Note: the PDK is modified. The flow below ran on IHP SG13G2 with a modified .lib file, in which the cells' delays, pin capacitances and power were randomly rescaled. The results are therefore not those of the original IHP SG13G2. The other PDK files (.lef, .gds, wire RC) are unchanged.

**config.mk**
```make
export PLATFORM = ihp-sg13g2
export DESIGN_NAME = spram_rr_arbiter
export DESIGN_NICKNAME = d
export VERILOG_FILES = /design/src/rtl/spram_rr_arbiter.sv
export SDC_FILE = /design/constraint.sdc
export NUM_CORES = 1
export LEC_CHECK = 0
export BUFFER_PORTS_ARGS = -buffer_cell sg13g2_buf_4
export CAP_MARGIN = 20
export CORE_ASPECT_RATIO = 1.4
export CORE_MARGIN = 20
export CORE_UTILIZATION = 40
export CTS_CLUSTER_DIAMETER = 150
export DETAILED_ROUTE_END_ITERATION = 6
export HOLD_SLACK_MARGIN = 0.05
export LIB_FILES = /design/modified/sg13g2_stdcell_typ_1p20V_25C.lib
export MAX_ROUTING_LAYER = Metal4
export PLACE_DENSITY = 0.84
export SYNTH_ARGS = -nofsm -noshare
export SYNTH_HDL_FRONTEND = slang
export SYNTH_SLANG_ARGS = --single-unit
export TNS_END_PERCENT = 50
```
**constraint.sdc**
```tcl
create_clock -name clk -period 2.18 [get_ports clk]
set_input_delay 0.218 -clock clk [delete_from_list [all_inputs] [get_ports clk]]
set_output_delay 0.218 -clock clk [all_outputs]
set_load 0.1 [all_outputs]
```
**src/rtl/spram_rr_arbiter.sv**
```systemverilog
// rtl/spram_rr_arbiter.sv - round-robin arbiter sharing one single-port RAM with burst hold
module spram_rr_arbiter #(
   parameter int NREQ      = 4,
   parameter int AW        = 3,
   parameter int DW        = 16,
   parameter int MAX_BURST = 2
) (
   input  logic                 clk,
   input  logic                 rst_n,
   input  logic [NREQ-1:0]      req,
   input  logic [NREQ-1:0]      we,
   input  logic [NREQ*AW-1:0]   addr,
   input  logic [NREQ*DW-1:0]   wdata,
   output logic [NREQ-1:0]      gnt,
   output logic [NREQ-1:0]      rvalid,
   output logic [DW-1:0]        rdata,
   output logic                 ram_ce,
   output logic                 ram_we,
   output logic [AW-1:0]        ram_addr,
   output logic [DW-1:0]        ram_wdata,
   input  logic [DW-1:0]        ram_rdata
);

   localparam int LW = (NREQ > 1) ? $clog2(NREQ) : 1;
   localparam int BW = $clog2(MAX_BURST + 1);
   localparam logic [LW-1:0] LAST_RST  = LW'(NREQ - 1);
   localparam logic [BW-1:0] BURST_SAT = BW'(MAX_BURST);

   logic [LW-1:0]   last_owner_q, last_owner_d;
   logic [BW-1:0]   burst_cnt_q, burst_cnt_d;
   logic            prev_gnt_q, prev_gnt_d;
   logic [NREQ-1:0] rd_owner_q, rd_owner_d;
   logic            hold;
   logic            found;
   int              rot_idx;

   // Grant selection: keep the current owner while its burst allowance lasts,
   // otherwise search round-robin starting just after the last owner.
   always_comb begin
      gnt     = '0;
      found   = 1'b0;
      rot_idx = 0;
      hold    = req[last_owner_q] && prev_gnt_q &&
                (int'(burst_cnt_q) < (MAX_BURST - 1));
      if (hold) begin
         gnt[last_owner_q] = 1'b1;
      end else begin
         for (int k = 1; k <= NREQ; k++) begin
            rot_idx = (int'(last_owner_q) + k) % NREQ;
            if (!found && req[rot_idx]) begin
               gnt[rot_idx] = 1'b1;
               found        = 1'b1;
            end
         end
      end
   end

   // Next-state: owner/burst bookkeeping and the one-cycle read-return tag.
   always_comb begin
      last_owner_d = last_owner_q;
      burst_cnt_d  = '0;
      prev_gnt_d   = |gnt;
      rd_owner_d   = gnt & ~we;
      if (|gnt) begin
         for (int i = 0; i < NREQ; i++) begin
            if (gnt[i]) begin
               last_owner_d = LW'(i);
            end
         end
         // Only a hold extends the burst; any rotate win starts a fresh one.
         if (hold) begin
            burst_cnt_d = (burst_cnt_q == BURST_SAT) ? burst_cnt_q : burst_cnt_q + 1'b1;
         end
      end
   end

   // State registers, cleared asynchronously so a pending read return is dropped.
   always_ff @(posedge clk or negedge rst_n) begin
      if (!rst_n) begin
         last_owner_q <= LAST_RST;
         burst_cnt_q  <= '0;
         prev_gnt_q   <= 1'b0;
         rd_owner_q   <= '0;
      end else begin
         last_owner_q <= last_owner_d;
         burst_cnt_q  <= burst_cnt_d;
         prev_gnt_q   <= prev_gnt_d;
         rd_owner_q   <= rd_owner_d;
      end
   end

   // RAM port mux: granted requester's slice, zeros when idle.
   always_comb begin
      ram_addr  = '0;
      ram_wdata = '0;
      for (int i = 0; i < NREQ; i++) begin
         if (gnt[i]) begin
            ram_addr  = addr[i*AW +: AW];
            ram_wdata = wdata[i*DW +: DW];
         end
      end
      ram_ce = |gnt;
      ram_we = |(gnt & we);
   end

   assign rvalid = rd_owner_q;
   assign rdata  = (|rd_owner_q) ? ram_rdata : '0;

endmodule
```
**ihp-sg13g2_excerpts/config.mk**
```make
# Excerpt of ihp-sg13g2/config.mk
# The design's config.mk overrides what is set with ?=.
export DONT_USE_CELLS += \
sg13g2_lgcp_1 \
sg13g2_sighold \
sg13g2_slgcp_1 \
sg13g2_dfrbp_2
export IO_PLACER_V ?= Metal2
export IO_PLACER_H ?= Metal3
export CORE_MARGIN ?= 17.5
export PLACE_DENSITY ?= 0.65
export MIN_ROUTING_LAYER    ?= Metal2
export MAX_ROUTING_LAYER    ?= Metal5
```
**ihp-sg13g2_excerpts/tech.lef**
```lef
# Excerpt of ihp-sg13g2/lef/sg13g2_tech.lef
LAYER Metal2
  TYPE ROUTING ;
  DIRECTION VERTICAL ;
  PITCH 0.48 ;
  WIDTH 0.20 ;
END Metal2
LAYER Metal3
  TYPE ROUTING ;
  DIRECTION HORIZONTAL ;
  PITCH 0.42 ;
  WIDTH 0.20 ;
END Metal3
LAYER Metal4
  TYPE ROUTING ;
  DIRECTION VERTICAL ;
  PITCH 0.48 ;
  WIDTH 0.20 ;
END Metal4
LAYER Metal5
  TYPE ROUTING ;
  DIRECTION HORIZONTAL ;
  PITCH 0.42 ;
  WIDTH 0.20 ;
END Metal5
# Excerpt of ihp-sg13g2/lef/sg13g2_stdcell.lef
SITE CoreSite
  CLASS CORE ;
  SIZE 0.48 BY 3.78 ;
END CoreSite
```
**ihp-sg13g2_excerpts/setRC.tcl**
```tcl
# Excerpt of ihp-sg13g2/setRC.tcl
# kohm/um and pF/um, for estimates until the routed wires are extracted.
set_layer_rc -layer Metal2 -resistance 2.53519E-03 -capacitance 1.69121E-04
set_layer_rc -layer Metal3 -resistance 1.54329E-03 -capacitance 1.82832E-04
set_layer_rc -layer Metal4 -resistance 6.31424E-04 -capacitance 1.66454E-04
set_layer_rc -layer Metal5 -resistance 6.84051E-04 -capacitance 8.57431E-05
set_wire_rc -signal -resistance 2.07259E-03 -capacitance 1.73072E-04
set_wire_rc -clock -resistance 2.48603E-03 -capacitance 1.44812E-04
```
**ihp-sg13g2_excerpts/modified/cells.lib**
```liberty
/* modified .lib (not the original values) */
/* Excerpt of the modified library that the flow read. It holds, for a selection of cell families,
   the type with the most instances after synthesis (run 1). Some cells of the worst setup path
   after layout (run 1) are included. Delay tables are given for some arcs of that path, cut to the
   rows and columns near its slews and loads. Of an arc's conditions, only those that set its delay
   on the path are kept. The other tables are samples, cut to their first index points. Other cells,
   attributes and tables are omitted. */
/* /design/modified/sg13g2_stdcell_typ_1p20V_25C.lib (modified) */
library (sg13g2_stdcell_typ_1p20V_25C) {
  delay_model : table_lookup;
  capacitive_load_unit (1,pf);
  leakage_power_unit : "1pW";
  time_unit : "1ns";
  voltage_unit : "1V";
  nom_voltage : 1.2;
  power_lut_template (POWER_7x7ds1) {
    variable_1 : input_transition_time;
    variable_2 : total_output_net_capacitance;
  }
  lu_table_template (TIMING_DELAY_7x7ds1) {
    variable_1 : input_net_transition;
    variable_2 : total_output_net_capacitance;
  }
  cell (sg13g2_a221oi_1) {
    area : 14.5152;
    pin (Y) {
      direction : "output";
      function : "!((A1*A2)+(B1*B2)+C1)";
      max_capacitance : 0.3;
      timing () {
        related_pin : "B2";
        timing_sense : negative_unate;
        timing_type : combinational;
        when : "(A1 * !A2 * B1 * !C1)";
        cell_rise (TIMING_DELAY_7x7ds1) {
          index_1 ("0.0186, 0.0966");
          index_2 ("0.001, 0.0234, 0.039");
          values ( \
            "0.0987491, 0.282348, 0.408621", \
            "0.125366, 0.310583, 0.437162" \
          );
        }
      }
    }
    pin (A1) {
      direction : "input";
      capacitance : 0.00243257;
    }
    pin (A2) {
      direction : "input";
      capacitance : 0.00246203;
    }
    pin (B1) {
      direction : "input";
      capacitance : 0.00239811;
    }
    pin (B2) {
      direction : "input";
      capacitance : 0.00247688;
    }
    pin (C1) {
      direction : "input";
      capacitance : 0.00234184;
    }
  }
  cell (sg13g2_a22oi_1) {
    area : 10.8486;
    cell_leakage_power : 315.224;
    pin (Y) {
      direction : "output";
      function : "!((A1*A2)+(B1*B2))";
      max_capacitance : 0.3;
      internal_power () {
        related_pin : "B2";
        rise_power (POWER_7x7ds1) {
          index_1 ("0.0186, 0.0966, 0.174");
          index_2 ("0.001, 0.0234");
          values ( \
            "0.00402827, 0.00440865", \
            "0.00361604, 0.00405665", \
            "0.00369762, 0.00402644" \
          );
        }
      }
    }
    pin (A1) {
      direction : "input";
      capacitance : 0.00254496;
    }
    pin (A2) {
      direction : "input";
      capacitance : 0.00253847;
    }
    pin (B1) {
      direction : "input";
      capacitance : 0.00249105;
    }
    pin (B2) {
      direction : "input";
      capacitance : 0.00247262;
    }
  }
  cell (sg13g2_and2_1) {
    area : 9.072;
    cell_leakage_power : 149.995;
    pin (X) {
      direction : "output";
      function : "(A*B)";
      max_capacitance : 0.3;
    }
    pin (A) {
      direction : "input";
      capacitance : 0.00244086;
    }
    pin (B) {
      direction : "input";
      capacitance : 0.00243468;
    }
  }
  cell (sg13g2_and3_2) {
    area : 12.7008;
    pin (X) {
      direction : "output";
      function : "(A*B*C)";
      max_capacitance : 0.6;
      timing () {
        related_pin : "C";
        timing_sense : positive_unate;
        timing_type : combinational;
        cell_fall (TIMING_DELAY_7x7ds1) {
          index_1 ("0.0186, 0.0966, 0.174");
          index_2 ("0.001, 0.0468");
          values ( \
            "0.05246, 0.0953587", \
            "0.078633, 0.122003", \
            "0.0979648, 0.142549" \
          );
        }
      }
    }
    pin (A) {
      direction : "input";
      capacitance : 0.00245228;
    }
    pin (B) {
      direction : "input";
      capacitance : 0.002423;
    }
    pin (C) {
      direction : "input";
      capacitance : 0.00242673;
    }
  }
  cell (sg13g2_buf_1) {
    area : 7.2576;
    cell_leakage_power : 120.246;
    pin (X) {
      direction : "output";
      function : "A";
      max_capacitance : 0.3;
      timing () {
        related_pin : "A";
        timing_sense : positive_unate;
        timing_type : combinational;
        cell_fall (TIMING_DELAY_7x7ds1) {
          index_1 ("0.0186, 0.0966");
          index_2 ("0.0234, 0.039");
          values ( \
            "0.0658135, 0.0870921", \
            "0.086703, 0.108022" \
          );
        }
      }
    }
    pin (A) {
      direction : "input";
      capacitance : 0.00149384;
    }
  }
  cell (sg13g2_dfrbpq_1) {
    area : 48.9888;
    cell_leakage_power : 709.617;
    pin (Q) {
      direction : "output";
      function : "IQ";
      max_capacitance : 0.3;
      timing () {
        related_pin : "CLK";
        timing_sense : non_unate;
        timing_type : rising_edge;
        cell_rise (TIMING_DELAY_7x7ds1) {
          index_1 ("0.0186, 0.0966");
          index_2 ("0.001, 0.0234");
          values ( \
            "0.179759, 0.254789", \
            "0.222965, 0.298657" \
          );
        }
      }
    }
    pin (CLK) {
      direction : "input";
      capacitance : 0.00188338;
    }
    pin (D) {
      direction : "input";
      capacitance : 0.000965342;
    }
    pin (RESET_B) {
      direction : "input";
      capacitance : 0.00345893;
    }
    ff (IQ,IQN) {
      clear : "RESET_B'";
      clocked_on : "CLK";
      next_state : "D";
    }
  }
  cell (sg13g2_inv_1) {
    area : 5.4432;
    cell_leakage_power : 109.626;
    pin (Y) {
      direction : "output";
      function : "!(A)";
      max_capacitance : 0.3;
    }
    pin (A) {
      direction : "input";
      capacitance : 0.00263805;
    }
  }
  cell (sg13g2_inv_4) {
    area : 10.8864;
    pin (Y) {
      direction : "output";
      function : "!(A)";
      max_capacitance : 1.2;
      timing () {
        related_pin : "A";
        timing_sense : negative_unate;
        timing_type : combinational;
        cell_fall (TIMING_DELAY_7x7ds1) {
          index_1 ("0.0186, 0.0966, 0.174");
          index_2 ("0.001, 0.0936");
          values ( \
            "0.0146381, 0.0649029", \
            "0.0287823, 0.105909", \
            "0.0359405, 0.136464" \
          );
        }
      }
    }
    pin (A) {
      direction : "input";
      capacitance : 0.0103234;
    }
  }
  cell (sg13g2_mux2_1) {
    area : 18.144;
    cell_leakage_power : 312.851;
    pin (X) {
      direction : "output";
      function : "(!S*A0)+(S*A1)";
      max_capacitance : 0.3;
      timing () {
        related_pin : "S";
        timing_sense : negative_unate;
        timing_type : combinational;
        when : "(A0 * !A1)";
        cell_fall (TIMING_DELAY_7x7ds1) {
          index_1 ("0.0186, 0.0966");
          index_2 ("0.001, 0.0234, 0.039");
          values ( \
            "0.0845503, 0.124857, 0.146895", \
            "0.104915, 0.145178, 0.16729" \
          );
        }
      }
    }
    pin (A0) {
      direction : "input";
      capacitance : 0.002002;
    }
    pin (A1) {
      direction : "input";
      capacitance : 0.00207692;
    }
    pin (S) {
      direction : "input";
      capacitance : 0.00363622;
    }
  }
  cell (sg13g2_nand4_1) {
    area : 10.8864;
    cell_leakage_power : 121.79;
    pin (Y) {
      direction : "output";
      function : "!(A*B*C*D)";
      max_capacitance : 0.3;
      timing () {
        related_pin : "D";
        timing_sense : negative_unate;
        timing_type : combinational;
        cell_fall (TIMING_DELAY_7x7ds1) {
          index_1 ("0.0966, 0.174");
          index_2 ("0.001, 0.0234, 0.039");
          values ( \
            "0.0739799, 0.19719, 0.280769", \
            "0.08602, 0.213136, 0.297081" \
          );
        }
      }
      internal_power () {
        related_pin : "D";
        rise_power (POWER_7x7ds1) {
          index_1 ("0.0186, 0.0966, 0.174");
          index_2 ("0.001, 0.0234, 0.039");
          values ( \
            "0.0026635, 0.00262072, 0.00261767", \
            "0.00243276, 0.00252578, 0.00246758", \
            "0.00245858, 0.00246226, 0.00249114" \
          );
        }
      }
    }
    pin (A) {
      direction : "input";
      capacitance : 0.00284232;
    }
    pin (B) {
      direction : "input";
      capacitance : 0.00298024;
    }
    pin (C) {
      direction : "input";
      capacitance : 0.00299878;
    }
    pin (D) {
      direction : "input";
      capacitance : 0.00296935;
    }
  }
  cell (sg13g2_nor2_2) {
    area : 10.8864;
    pin (Y) {
      direction : "output";
      function : "!(A+B)";
      max_capacitance : 0.3;
      timing () {
        related_pin : "B";
        timing_sense : negative_unate;
        timing_type : combinational;
        cell_rise (TIMING_DELAY_7x7ds1) {
          index_1 ("0.0186, 0.0966, 0.174");
          index_2 ("0.0234, 0.039");
          values ( \
            "0.0774674, 0.113081", \
            "0.103929, 0.140342", \
            "0.126058, 0.165692" \
          );
        }
      }
    }
    pin (A) {
      direction : "input";
      capacitance : 0.00551315;
    }
    pin (B) {
      direction : "input";
      capacitance : 0.0053241;
    }
  }
  cell (sg13g2_nor2b_1) {
    area : 9.072;
    cell_leakage_power : 147.192;
    pin (Y) {
      direction : "output";
      function : "!(A+!B_N)";
      max_capacitance : 0.3;
    }
    pin (A) {
      direction : "input";
      capacitance : 0.00277731;
    }
    pin (B_N) {
      direction : "input";
      capacitance : 0.00215263;
    }
  }
  cell (sg13g2_o21ai_1) {
    area : 9.072;
    cell_leakage_power : 169.698;
    pin (Y) {
      direction : "output";
      function : "!((A1+A2)*B1)";
      max_capacitance : 0.3;
      timing () {
        related_pin : "A1";
        timing_sense : negative_unate;
        timing_type : combinational;
        cell_rise (TIMING_DELAY_7x7ds1) {
          index_1 ("0.0186, 0.0966, 0.174");
          index_2 ("0.001, 0.0234, 0.039");
          values ( \
            "0.0414417, 0.138649, 0.20521", \
            "0.0591159, 0.15874, 0.225477", \
            "0.0706081, 0.175934, 0.242915" \
          );
        }
      }
      internal_power () {
        related_pin : "B1";
        rise_power (POWER_7x7ds1) {
          index_1 ("0.0186, 0.0966");
          index_2 ("0.001, 0.0234, 0.039");
          values ( \
            "0.0017434, 0.00227209, 0.00226424", \
            "0.00158552, 0.00202911, 0.00206923" \
          );
        }
      }
    }
    pin (A1) {
      direction : "input";
      capacitance : 0.00262981;
    }
    pin (A2) {
      direction : "input";
      capacitance : 0.00260567;
    }
    pin (B1) {
      direction : "input";
      capacitance : 0.00250351;
    }
  }
  cell (sg13g2_or3_1) {
    area : 12.7008;
    cell_leakage_power : 213.365;
    pin (X) {
      direction : "output";
      function : "(A+B+C)";
      max_capacitance : 0.3;
      timing () {
        related_pin : "A";
        timing_sense : positive_unate;
        timing_type : combinational;
        cell_rise (TIMING_DELAY_7x7ds1) {
          index_1 ("0.0186, 0.0966");
          index_2 ("0.001, 0.0234");
          values ( \
            "0.0671387, 0.137485", \
            "0.10966, 0.180416" \
          );
        }
      }
    }
    pin (A) {
      direction : "input";
      capacitance : 0.00199756;
    }
    pin (B) {
      direction : "input";
      capacitance : 0.00194628;
    }
    pin (C) {
      direction : "input";
      capacitance : 0.00185037;
    }
  }
}
```
Results with the modified .lib:
---- The excerpt's cells in the synthesized netlist (run 1) ----
instances and area
  cell type         number  area of all instances (sq um)
  o21ai_1           63      571.5
  a22oi_1           41      444.8
  nand4_1           38      413.7
  inv_1             25      136.1
  buf_1             23      166.9
  a221oi_1          21      304.8
  nor2b_1           21      190.5
  dfrbpq_1          8       391.9
  and2_1            4       36.3
  mux2_1            2       36.3
  or3_1             2       25.4
  and3_2            1       12.7
  inv_4             1       10.9
  nor2_2            1       10.9
  other types (15)  100     1023.3
  total             351     3776.0

---- Slew, load and delay along the final worst setup path (run 1) ----
Loads are pin plus wire capacitance. Wire resistance can move a delay away from a plain table lookup.
launch
  path type ............................... flip-flop to output port
  launch clock arrival .................... 0.0906 ns
arc by arc
  cell type  arc     edge in and out  input wire delay (ns)  input slew (ns)  output load (pF)  cell delay (ns)
  dfrbpq_1   CLK->Q  rise->rise       0.0000                 0.0184           0.0143            0.2242
  buf_1      A->X    rise->rise       0.0001                 0.0767           0.0210            0.0812
  buf_1      A->X    rise->rise       0.0002                 0.0569           0.0258            0.0844
  mux2_1     S->X    rise->fall       0.0003                 0.0678           0.0072            0.1086
  and3_2     C->X    fall->fall       0.0000                 0.0278           0.0190            0.0723
  nor2_2     B->Y    fall->rise       0.0002                 0.0286           0.0384            0.1149
  inv_4      A->Y    rise->fall       0.0007                 0.1343           0.0118            0.0426
  buf_1      A->X    fall->fall       0.0001                 0.0294           0.0357            0.0850
  buf_1      A->X    fall->fall       0.0010                 0.0708           0.0288            0.0868
  a221oi_1   B2->Y   fall->rise       0.0002                 0.0581           0.0060            0.1538
  nand4_1    D->Y    rise->fall       0.0001                 0.1311           0.0037            0.0942
  buf_4      A->X    fall->fall       0.0000                 0.0560           0.1034            0.0908
end of the path
  arrival time ............................ 1.3340 ns
  required time ........................... 1.9620 ns
  path slack .............................. 0.6280 ns

Results with the modified .lib:
==> impl_results.rst, run 1 <==
.. list-table::
   :header-rows: 1

   * - Metric
     - Value
   * - Number of violations of the max-capacitance limit
     - 0
   * - Instance count on the critical path
     - 11
   * - I/O pin cnt
     - 147
   * - Seq/Total Area, Yosys
     - 10.4%
   * - RSZ-0062 raised after global routing
     - false
   * - R2R setup slack
     - 0.98 ns
   * - Synthesized flop and latch total
     - 8
   * - Critical Path Max Stage Delay
     - 0.22 ns
   * - Gates resized, CTS repair
     - 0
   * - Total power
     - 0.00389 W
   * - Count of hold buffers inserted by post-cts repair
     - 0
   * - Clock power frac
     - 1.8%
   * - Detailed Place HPWL
     - 12,500 um
   * - Final period utilization
     - 71.2%
   * - Via count
     - 3,314
   * - Average footprint of a synthesized cell
     - 10.8 um2
   * - Combined area of all synthesized cells
     - 3780 um2
   * - Iteration count of the initial detailed-routing pass
     - 5
   * - Number of setup violations in the final report
     - 0
   * - GR Overflow Total
     - 0
   * - Total leakage power
     - 364 nW
   * - Most used cell, CP
     - sg13g2_buf_1
   * - Setup bufs post-CTS
     - 0
   * - Port Buf Inserts
     - 146
   * - Number of cells on the worst reg-to-reg path
     - 7
   * - Top fanout value on the critical path
     - 8
   * - Die W
     - 122 um
   * - Non-filler cells in the finished layout
     - 502
   * - Cell variety after synth
     - 29
   * - Filler Cells Inserted
     - 517
   * - Buffer depth of the longest clock path
     - 2
   * - Critical path launch point
     - last_owner_q[0]
   * - Worst Setup End Kind
     - primary output
   * - Diode insertion count for antenna repair
     - 0
   * - Floorplan die height
     - 155 um
   * - Ordered list of cells on the worst path
     - buf_1 -> buf_1 -> mux2_1 -> and3_2 -> nor2_2 -> inv_4 -> buf_1 -> buf_1 -> a221oi_1 -> nand4_1 -> buf_4
   * - Final weighted congestion in routability-driven placement
     - 0.760
   * - Top cell types by occurrence after synthesis
     - 63 x sg13g2_o21ai_1, 41 x sg13g2_a22oi_1, 38 x sg13g2_nand4_1
   * - Number of global-route vias before repair
     - 3,061
   * - Class of the worst hold path
     - input port to flop
   * - Transition time of the tightest slew-check pin
     - 0.328 ns
   * - Fraction of post-synthesis cell area in the top cell type by area
     - 15.1%
   * - Antenna Nets Post-Route
     - 0
   * - Crit path time final
     - 1.55 ns
   * - Buffers plus inverters on the worst setup path
     - 6
   * - Global-route wire length before repair
     - 21,700 um
   * - Clock tree from TritonCTS
     - built
   * - Area of the core region
     - 8940 um2
   * - Pins over their fanout limit
     - 0
   * - Hold Violations, Final
     - 0
   * - Setup total negative slack
     - 0 ns
   * - Number of nets in the synthesized netlist
     - 453
   * - Fmax
     - 644 MHz
   * - Crit path max-delay cell type
     - sg13g2_dfrbpq_1
   * - Sequential share of power
     - 6.7%
   * - Number of levels the H-tree was split into
     - 1
   * - Critical path required time
     - 1.96 ns
   * - Switching part of the total
     - 66.1%
   * - Reg-to-Reg Start
     - last_owner_q[1]
   * - Routed wire length
     - 14,600 um
   * - DR iter-0 viols
     - 337
   * - Critical path endpoint
     - ram_wdata[12]
   * - Peak supply drop
     - 0.00633 V
   * - Post-layout nets
     - 606
   * - Number of well taps
     - 0
   * - Biggest area consumer among synthesized cells
     - sg13g2_o21ai_1
   * - Initial core utilization
     - 42.2%
   * - Fraction of final layout cells sized beyond drive strength 1
     - 31.1%
   * - Average wire per standard cell
     - 29.0 um
   * - Worst skew pair latency
     - 0.09 ns
   * - Full die area
     - 18,900 um2
   * - Crit-path leading delay family
     - buffers and inverters
   * - Final hold slack
     - 0.227 ns
   * - Gr usage total
     - 13.9%
   * - Main area contributors after synthesis
     - sg13g2_o21ai_1 15%, sg13g2_a22oi_1 12%, sg13g2_nand4_1 11%
   * - Number of remaining DRC errors
     - 0
   * - Number of CTS-inserted buffers
     - 3
   * - Register cell area after layout
     - 392 um2
   * - Most instantiated library cell after synthesis
     - sg13g2_o21ai_1
   * - Power Density
     - 664 nW/um2
   * - Inst Count DP
     - 499
   * - Layout-stage area growth over the synthesis result
     - 55.1%
   * - Launching element type of the critical path
     - flop
   * - Worst Setup Path Type
     - flop to primary output
   * - Worst reg2reg endpoint
     - rvalid[3]
   * - Internal power component
     - 0.00132 W
   * - Number of clock sinks
     - 8
   * - Worst clock skew
     - 0.000826 ns
   * - Antenna violations before repair
     - 0
   * - Cells after Synth
     - 351
   * - Area taken by multi-input logic gates
     - 2840 um2
   * - Root Buffer
     - sg13g2_buf_4
   * - Via density per instance
     - 6.60
   * - Yosys warns
     - 1
   * - Clock edge transition at the registers on the reported setup and hold paths
     - 0.02 ns
   * - Largest net degree at the start of global routing
     - 9
   * - Commonest register cell after synthesis
     - sg13g2_dfrbpq_1
   * - Number of pins with negative max-slew slack in the final report
     - 0
   * - Net switching component of the power
     - 0.00257 W
   * - Std-Cell Rows
     - 29
   * - Portion of total power attributed to combinational logic
     - 91.5%
   * - Status
     - complete, no violations
   * - Arrival time worst endpoint
     - 1.33 ns
   * - Worst slew margin relative to its limit
     - 86.9%
layout make-up:
cell class / count / area share [%]
clock buffer: 3 / 0.743
timing repair buffer: 190 / 41.6
inverter: 26 / 2.51
multi-input combinational: 275 / 48.5
sequential: 8 / 6.69
state kept, by name, indices dropped and copies added, names as in the netlist:
register,flops
burst_cnt_q,1
last_owner_q,2
prev_gnt_q,1
rvalid,4
power by group through the flow:
| stage | clock, W | sequential, W | combinational (W) |
|---|---|---|---|
| finish | 0.0000692 | 0.000260 | 0.00356 |
| global route | 0.0000764 | 0.000264 | 0.00373 |
| CTS | 0.0000705 | 0.000261 | 0.00356 |
| detailed placement | 0 | 0.000261 | 0.00355 |
| global placement | 0 | 0.000259 | 0.00352 |
| floorplan | 0 | 0.000321 | 0.00263 |
routing by layer:
metal   vias up  track usage (%)  routed length [um]
Metal1     1634                -                   -
Metal2     1495             26.6                7420
Metal3      185             14.7                6370
Metal4        0                0                 777
Metal5        -                -                   0
cells by family after synthesis:
family / count (synthesis) / share of synthesized area (%)
buf+inv: 68 / 14.5
mux: 2 / 0.961
flops: 8 / 10.4
simple gates: 132 / 34.5
compound gates: 141 / 39.7
per-stage QoR:
stage | worst slack, ns | utilization [%] | instance area [um2]
after detailed placement | 0.747 | 65.0 | 5820
final | 0.628 | 65.5 | 5860
after floorplan | 0.503 | - | 3780
after CTS | 0.633 | 65.5 | 5860
after global routing | 0.522 | 65.5 | 5860
after global placement | 0.820 | 65.0 | 5820
cells in the final DEF, fill, tap and decap left out:
master           count
sg13g2_mux2_1        2
sg13g2_a221oi_1     21
sg13g2_a22oi_1      41
sg13g2_nor2b_1      21
sg13g2_nor2_1        8
sg13g2_buf_4       149
sg13g2_nor3_1        3
sg13g2_nand4_1      38
sg13g2_a21oi_1       7
sg13g2_and2_1        4
sg13g2_a21oi_2       1
sg13g2_nor2_2        1
sg13g2_or3_1         2
sg13g2_nand2_1      20
sg13g2_nand3_1       1
sg13g2_nand2b_1     22
sg13g2_and3_2        1
sg13g2_nand3b_1      4
sg13g2_a21o_1        8
sg13g2_dfrbpq_1      8
sg13g2_nor4_2        3
sg13g2_buf_1        44
sg13g2_inv_1        25
sg13g2_inv_4         1
sg13g2_and4_1        3
sg13g2_and3_1        1
sg13g2_o21ai_1      63
worst min path at each step:
stage                           end  startpoint  depth (start not counted)
after floorplan           rvalid[1]       we[1]                          1
after global placement    rvalid[2]       we[2]                          2
after detailed placement  rvalid[1]       we[1]                          2
after CTS                 rvalid[1]       we[1]                          2
after global routing      rvalid[1]       we[1]                          2
final                     rvalid[2]       we[2]                          2
(Power assumes the default switching activity.)
==> inputs of run 2 (changes only) <==
--- a/config.mk
+++ b/config.mk
@@ -15,7 +15,7 @@
 export HOLD_SLACK_MARGIN = 0.05
 export LIB_FILES = /design/modified/sg13g2_stdcell_typ_1p20V_25C.lib
 export MAX_ROUTING_LAYER = Metal4
-export PLACE_DENSITY = 0.84
+export PLACE_DENSITY = 0.87
 export SYNTH_ARGS = -nofsm -noshare
 export SYNTH_HDL_FRONTEND = slang
 export SYNTH_SLANG_ARGS = --single-unit
==> constraint.sdc (replaced) <==
create_clock -name clk -period 1.4 [get_ports clk]
set_input_delay 0.14 -clock clk [delete_from_list [all_inputs] [get_ports clk]]
set_output_delay 0.14 -clock clk [all_outputs]
set_load 0.1 [all_outputs]
Results with the modified .lib:
==> run 2 against run 1 <==
Power grew 57%. Global-route usage increased by 0.14 points. First-iteration DRC count up 11%. Worst setup slack lost 0.54 ns. Sequential power grew 65%. Largest cell class unchanged. Clock skew about the same. Highest routed layer unchanged. Clock power grew 55%.
==> impl_results.rst, run 2 (synthesis gave the netlist of run 1 again) <==
.. list-table::
   :header-rows: 1

   * - Metric
     - Value
   * - Critical Path Max Stage Delay
     - 0.23 ns
   * - Detailed Place HPWL
     - 12,600 um
   * - Number of remaining DRC errors
     - 0
   * - Fmax
     - 759 MHz
   * - Final setup margin
     - 0.0831 ns
   * - Initial core utilization
     - 42.2%
   * - Top fanout value on the critical path
     - 8
   * - Hold Violations, Final
     - 0
   * - Antenna Nets Post-Route
     - 0
   * - Clock tree from TritonCTS
     - built
   * - Final period utilization
     - 94.1%
   * - Final cell utilization of the core
     - 66.3%
   * - Via count
     - 3,417
   * - Area of the core region
     - 8940 um2
   * - Setup bufs post-CTS
     - 0
   * - Via density per instance
     - 6.71
   * - Pins over their fanout limit
     - 0
   * - Number of flip-flops under the largest register name
     - 4
   * - Worst skew pair latency
     - 0.09 ns
   * - Antenna violations before repair
     - 0
   * - Number of well taps
     - 0
   * - DR iter-0 viols
     - 375
   * - Arrival time worst endpoint
     - 1.18 ns
   * - Worst clock skew
     - 0.000662 ns
   * - Ordered list of cells on the worst path
     - buf_1 -> inv_1 -> and3_2 -> nor2_2 -> inv_4 -> buf_1 -> buf_1 -> a221oi_1 -> nand4_1 -> buf_4
   * - Internal power component
     - 0.00208 W
   * - Commonest non-fill, non-tap cells in the layout
     - 149 x sg13g2_buf_4, 63 x sg13g2_o21ai_1, 45 x sg13g2_buf_1, 41 x sg13g2_a22oi_1, 38 x sg13g2_nand4_1
   * - Post-layout nets
     - 613
   * - Power Density
     - 1030 nW/um2
   * - I/O pin cnt
     - 147
   * - Std-Cell Rows
     - 29
   * - Total leakage power
     - 363 nW
   * - Clock edge transition at the registers on the reported setup and hold paths
     - 0.02 ns
   * - Critical path required time
     - 1.26 ns
   * - Final hold slack
     - 0.148 ns
   * - RSZ-0062 raised after global routing
     - false
   * - Average wire per standard cell
     - 28.7 um
   * - Metal4 routed wirelength
     - 1020 um
   * - Largest net degree at the start of global routing
     - 9
   * - Final weighted congestion in routability-driven placement
     - 0.734
   * - Number of levels the H-tree was split into
     - 1
   * - Setup total negative slack
     - 0 ns
   * - Metal3 wirelength from detailed routing
     - 6320 um
   * - Launching element type of the critical path
     - flop
   * - Worst slack at placement
     - 0.180 ns
   * - Crit path max-delay cell type
     - sg13g2_dfrbpq_2
   * - Iteration count of the initial detailed-routing pass
     - 5
   * - Inst Count DP
     - 506
   * - Number of global-route vias before repair
     - 3,132
   * - Net switching component of the power
     - 0.00403 W
   * - Transition time of the tightest slew-check pin
     - 0.292 ns
   * - Port Buf Inserts
     - 146
   * - Number of CTS-inserted buffers
     - 3
   * - Class of the worst hold path
     - input port to flop
   * - Buffer depth of the longest clock path
     - 2
   * - Worst Setup Path Type
     - flop to primary output
   * - Number of setup violations in the final report
     - 0
   * - Crit path time final
     - 1.32 ns
   * - Die W
     - 122 um
   * - Non-filler cells in the finished layout
     - 509
   * - Routed wire length
     - 14,600 um
   * - Sequential share of power
     - 7.0%
   * - Peak supply drop
     - 0.0195 V
   * - Total routed wire length on the Metal2 layer
     - 7250 um
   * - Number of violations of the max-capacitance limit
     - 0
   * - Portion of total power attributed to combinational logic
     - 91.2%
   * - Diode insertion count for antenna repair
     - 0
   * - Number of clock sinks
     - 8
   * - Leading cell type in the layout, fill and taps excluded
     - sg13g2_buf_4
   * - Full die area
     - 18,900 um2
   * - Root Buffer
     - sg13g2_buf_4
   * - Fraction of final layout cells sized beyond drive strength 1
     - 32.4%
   * - Number of pins with negative max-slew slack in the final report
     - 0
   * - Layout-stage area growth over the synthesis result
     - 56.9%
   * - Worst slew margin relative to its limit
     - 88.3%
   * - Floorplan die height
     - 155 um
   * - Clock power frac
     - 1.7%
   * - GR Overflow Total
     - 0
   * - Gr usage total
     - 14.0%
   * - Switching part of the total
     - 65.9%
   * - Global-route wire length before repair
     - 21,800 um
   * - Status
     - complete, no violations
   * - Most used cell, CP
     - sg13g2_buf_1
   * - Worst Setup End Kind
     - primary output
[run 2: changes by cell type in the layout (fill, tap and decap cells not counted), sizes merged]
cell	previous run	this run
buf	193	200
[run 2: cell type report]
cell class	instances	area, um2
clock buffers	3	43.5
repair buffers	197	2500
fillers	497	3020
flip-flops and latches	8	396
inverters	26	147
multi-input cells	275	2840
[run 2: per-stage QoR]
| step | power, W | area (um2) |
|---|---|---|
| CTS | 0.00609 | 5920 |
| floorplan | 0.00459 | 3780 |
| global placement | 0.00591 | 5880 |
| global route | 0.00638 | 5930 |
| finish | 0.00611 | 5930 |
| detailed placement | 0.00597 | 5880 |
[run 2: critical path: cells and delay by family (launching register included)]
family / cells / cell delay [ns]
buffers and inverters: 6 / 0.46
flip-flops: 1 / 0.23
AND/OR/NAND/NOR: 3 / 0.26
AO/OA/AOI/OAI: 1 / 0.14
[run 2: worst paths after layout]
check / start / endpoint / slack, ns / cells after the start
worst max-delay path: last_owner_q[1] / ram_wdata[7] / 0.08 / 10
worst min-delay path: we[2] / rvalid[2] / 0.15 / 2
worst max register to register: last_owner_q[1] / last_owner_q[1] / 0.33 / 7
worst min register to register: last_owner_q[1] / last_owner_q[1] / 0.33 / 2
max in group asynchronous: rst_n / last_owner_q[0] / 1.15 / 1
min in group asynchronous: rst_n / last_owner_q[1] / 0.22 / 1
[run 2: what timing repair did]
item,CTS,global route
gates resized for setup,0,2
hold buffers,0,0
endpoints found under the hold margin,0,0
endpoints found under the setup margin,0,16
[run 2: per-layer routing]
| layer | vias up | share of wire [%] | track usage, % |
|---|---|---|---|
| Metal4 | 0 | 7.0 | 0.196 |
| Metal1 | 1646 | - | - |
| Metal5 | - | 0 | - |
| Metal3 | 228 | 43 | 14.6 |
| Metal2 | 1543 | 50 | 27.0 |
[run 2: power groups by stage]
stage          Clock [W]  Combinational, W  Sequential, W
6_report        0.000107           0.00557       0.000429
5_1_grt         0.000118           0.00582       0.000438
4_1_cts         0.000109           0.00556       0.000424
3_5_place_dp           0           0.00554       0.000426
3_3_place_gp           0           0.00549       0.000420
2_1_floorplan          0           0.00409       0.000500
==> inputs of run 3 (changes only) <==
==> constraint.sdc (replaced) <==
create_clock -name clk -period 1.2 [get_ports clk]
set_input_delay 0.12 -clock clk [delete_from_list [all_inputs] [get_ports clk]]
set_output_delay 0.12 -clock clk [all_outputs]
set_load 0.1 [all_outputs]
Results with the modified .lib:
==> run 3 against run 2 <==
Register-to-register slack got worse by 0.12 ns. Sequential share of layout area is 0.28 points lower. Via count up 1.9%. Combinational power increased by 25%. Global-route usage increased by 0.053 points. Clock power rose by 15%. Largest power group unchanged.
==> impl_results.rst, run 3 (synthesis gave the netlist of run 1 again) <==
.. list-table::
   :header-rows: 1

   * - Metric
     - Value
   * - Status
     - complete, no violations
   * - Layout-stage area growth over the synthesis result
     - 63.9%
   * - Pins over their fanout limit
     - 0
   * - Iteration count of the initial detailed-routing pass
     - 5
   * - Non-filler cells in the finished layout
     - 525
   * - Antenna violations before repair
     - 0
   * - Transition time of the tightest slew-check pin
     - 0.176 ns
   * - Top fanout value on the critical path
     - 8
   * - Full die area
     - 18,900 um2
   * - Worst Hold End
     - rvalid[2]
   * - Critical path required time
     - 1.08 ns
   * - Number of remaining DRC errors
     - 0
   * - Detailed Place HPWL
     - 12,600 um
   * - Worst Setup Path Type
     - flop to primary output
   * - Leading cell type in the layout, fill and taps excluded
     - sg13g2_buf_4
   * - Count of hold buffers inserted by post-cts repair
     - 0
   * - RSZ-0062 raised after global routing
     - true
   * - Routed wire length
     - 15,100 um
   * - Inst Count DP
     - 513
   * - Port Buf Inserts
     - 146
   * - Total leakage power
     - 336 nW
   * - Average wire per standard cell
     - 28.8 um
   * - Global-route wire length before repair
     - 22,000 um
   * - Number of levels the H-tree was split into
     - 1
   * - Worst skew pair latency
     - 0.09 ns
   * - Power Density
     - 1220 nW/um2
   * - Commonest non-fill, non-tap cells in the layout
     - 139 x sg13g2_buf_4, 63 x sg13g2_o21ai_1, 52 x sg13g2_buf_1, 41 x sg13g2_a22oi_1, 38 x sg13g2_nand4_1
   * - Min-Delay Startpoint
     - we[2]
   * - Number of violations of the max-capacitance limit
     - 0
   * - Peak supply drop
     - 0.0216 V
   * - Final weighted congestion in routability-driven placement
     - 0.739
   * - Number of well taps
     - 0
   * - Crit path time final
     - 1.16 ns
   * - Initial core utilization
     - 42.2%
   * - Class of the worst hold path
     - input port to flop
   * - Post-layout nets
     - 629
   * - Number of setup violations in the final report
     - 0
   * - Via count
     - 3,481
   * - Clock edge transition at the registers on the reported setup and hold paths
     - 0.02 ns
   * - Clock tree from TritonCTS
     - built
   * - Number of pins with negative max-slew slack in the final report
     - 0
   * - Number of CTS-inserted buffers
     - 3
   * - Reg-to-Reg Start
     - last_owner_q[0]
   * - Worst Setup End Kind
     - primary output
   * - Gr usage total
     - 14.1%
   * - Largest net degree at the start of global routing
     - 9
   * - Worst slew margin relative to its limit
     - 93.0%
   * - Filler Cells Inserted
     - 499
   * - Via density per instance
     - 6.63
   * - Die W
     - 122 um
   * - Number of flip-flops under the largest register name
     - 4
   * - Worst clock skew
     - 0.0000923 ns
   * - Root Buffer
     - sg13g2_buf_4
   * - GR Overflow Total
     - 0
   * - Launching element type of the critical path
     - flop
   * - Area taken by multi-input logic gates
     - 2870 um2
   * - Area of the core region
     - 8940 um2
   * - Diode insertion count for antenna repair
     - 0
   * - Count of cells along the worst hold path
     - 2
   * - Final hold slack
     - 0.131 ns
   * - Number of clock sinks
     - 8
   * - Register cell area after layout
     - 396 um2
   * - Floorplan die height
     - 155 um
   * - Arrival time worst endpoint
     - 1.04 ns
   * - Buffer depth of the longest clock path
     - 2
   * - Std-Cell Rows
     - 29
   * - Final period utilization
     - 96.8%
   * - DR iter-0 viols
     - 406
   * - Number of global-route vias before repair
     - 3,267
   * - R2R setup slack
     - 0.21 ns
   * - Number of cells on the worst reg-to-reg path
     - 7
   * - I/O pin cnt
     - 147
   * - Fmax
     - 861 MHz
   * - Antenna Nets Post-Route
     - 0
   * - Hold Violations, Final
     - 0
   * - Worst reg2reg endpoint
     - prev_gnt_q
   * - Fraction of final layout cells sized beyond drive strength 1
     - 34.3%
run 3: changes by cell type in the layout (fill, tap and decap cells not counted), sizes merged:
cell / previous run / this run
buf: 200 / 216
run 3: final cells by class:
class / instances / share of cell area (%)
multi-input combinational: 275 / 46.3
timing repair buffer: 213 / 44.2
sequential: 8 / 6.39
inverter: 26 / 2.37
clock buffer: 3 / 0.703
run 3: worst max-delay path: stages (launching register included):
cell and delay (ns):
sg13g2_dfrbpq_2 0.21, sg13g2_buf_2 0.06, sg13g2_nand2_1 0.03, sg13g2_a21oi_2 0.08, sg13g2_nor2_2 0.09, sg13g2_inv_4 0.05
sg13g2_buf_2 0.07, sg13g2_a221oi_1 0.14, sg13g2_nand4_1 0.11, sg13g2_buf_4 0.10
run 3: layer usage:
metal,global-route usage [%],routed length [um]
Metal4,0.172,1160
Metal2,26.8,7480
Metal5,-,0
Metal3,14.9,6450
run 3: through the flow:
stage               total power (W)  utilization (%)  TNS, ns  area [um2]  setup slack, ns
detailed placement          0.00699             66.4        0        5940           0.0442
global route                0.00789             69.2  -0.0636        6190          -0.0239
CTS                         0.00715             67.1        0        6000          0.00201
finish                      0.00755             69.2        0        6190           0.0387
global placement            0.00693             66.4        0        5940           0.0589
floorplan                   0.00536                -    -5.55        3780           -0.359
run 3: worst max-delay path by stage:
stage	cells past startpoint	endpoint	slack, ns	startpoint
floorplan	6	prev_gnt_q	-0.36	last_owner_q[1]
global placement	10	ram_addr[2]	0.06	last_owner_q[1]
detailed placement	10	ram_wdata[13]	0.04	last_owner_q[1]
CTS	10	ram_wdata[13]	0.002	last_owner_q[1]
global route	8	ram_wdata[5]	-0.02	last_owner_q[0]
finish	9	ram_wdata[5]	0.04	last_owner_q[0]
run 3: repair_timing:
item,4_1_cts,5_1_grt
setup endpoints to repair,22,22
gates resized for setup,2,25
pin swaps,3,9
setup buffers,2,7
run 3: power breakdown:
group / switching (W) / internal, W
Sequential: 0.0000398 / 0.000447
Combinational: 0.00471 / 0.00222
Clock: 0.0000396 / 0.0000827
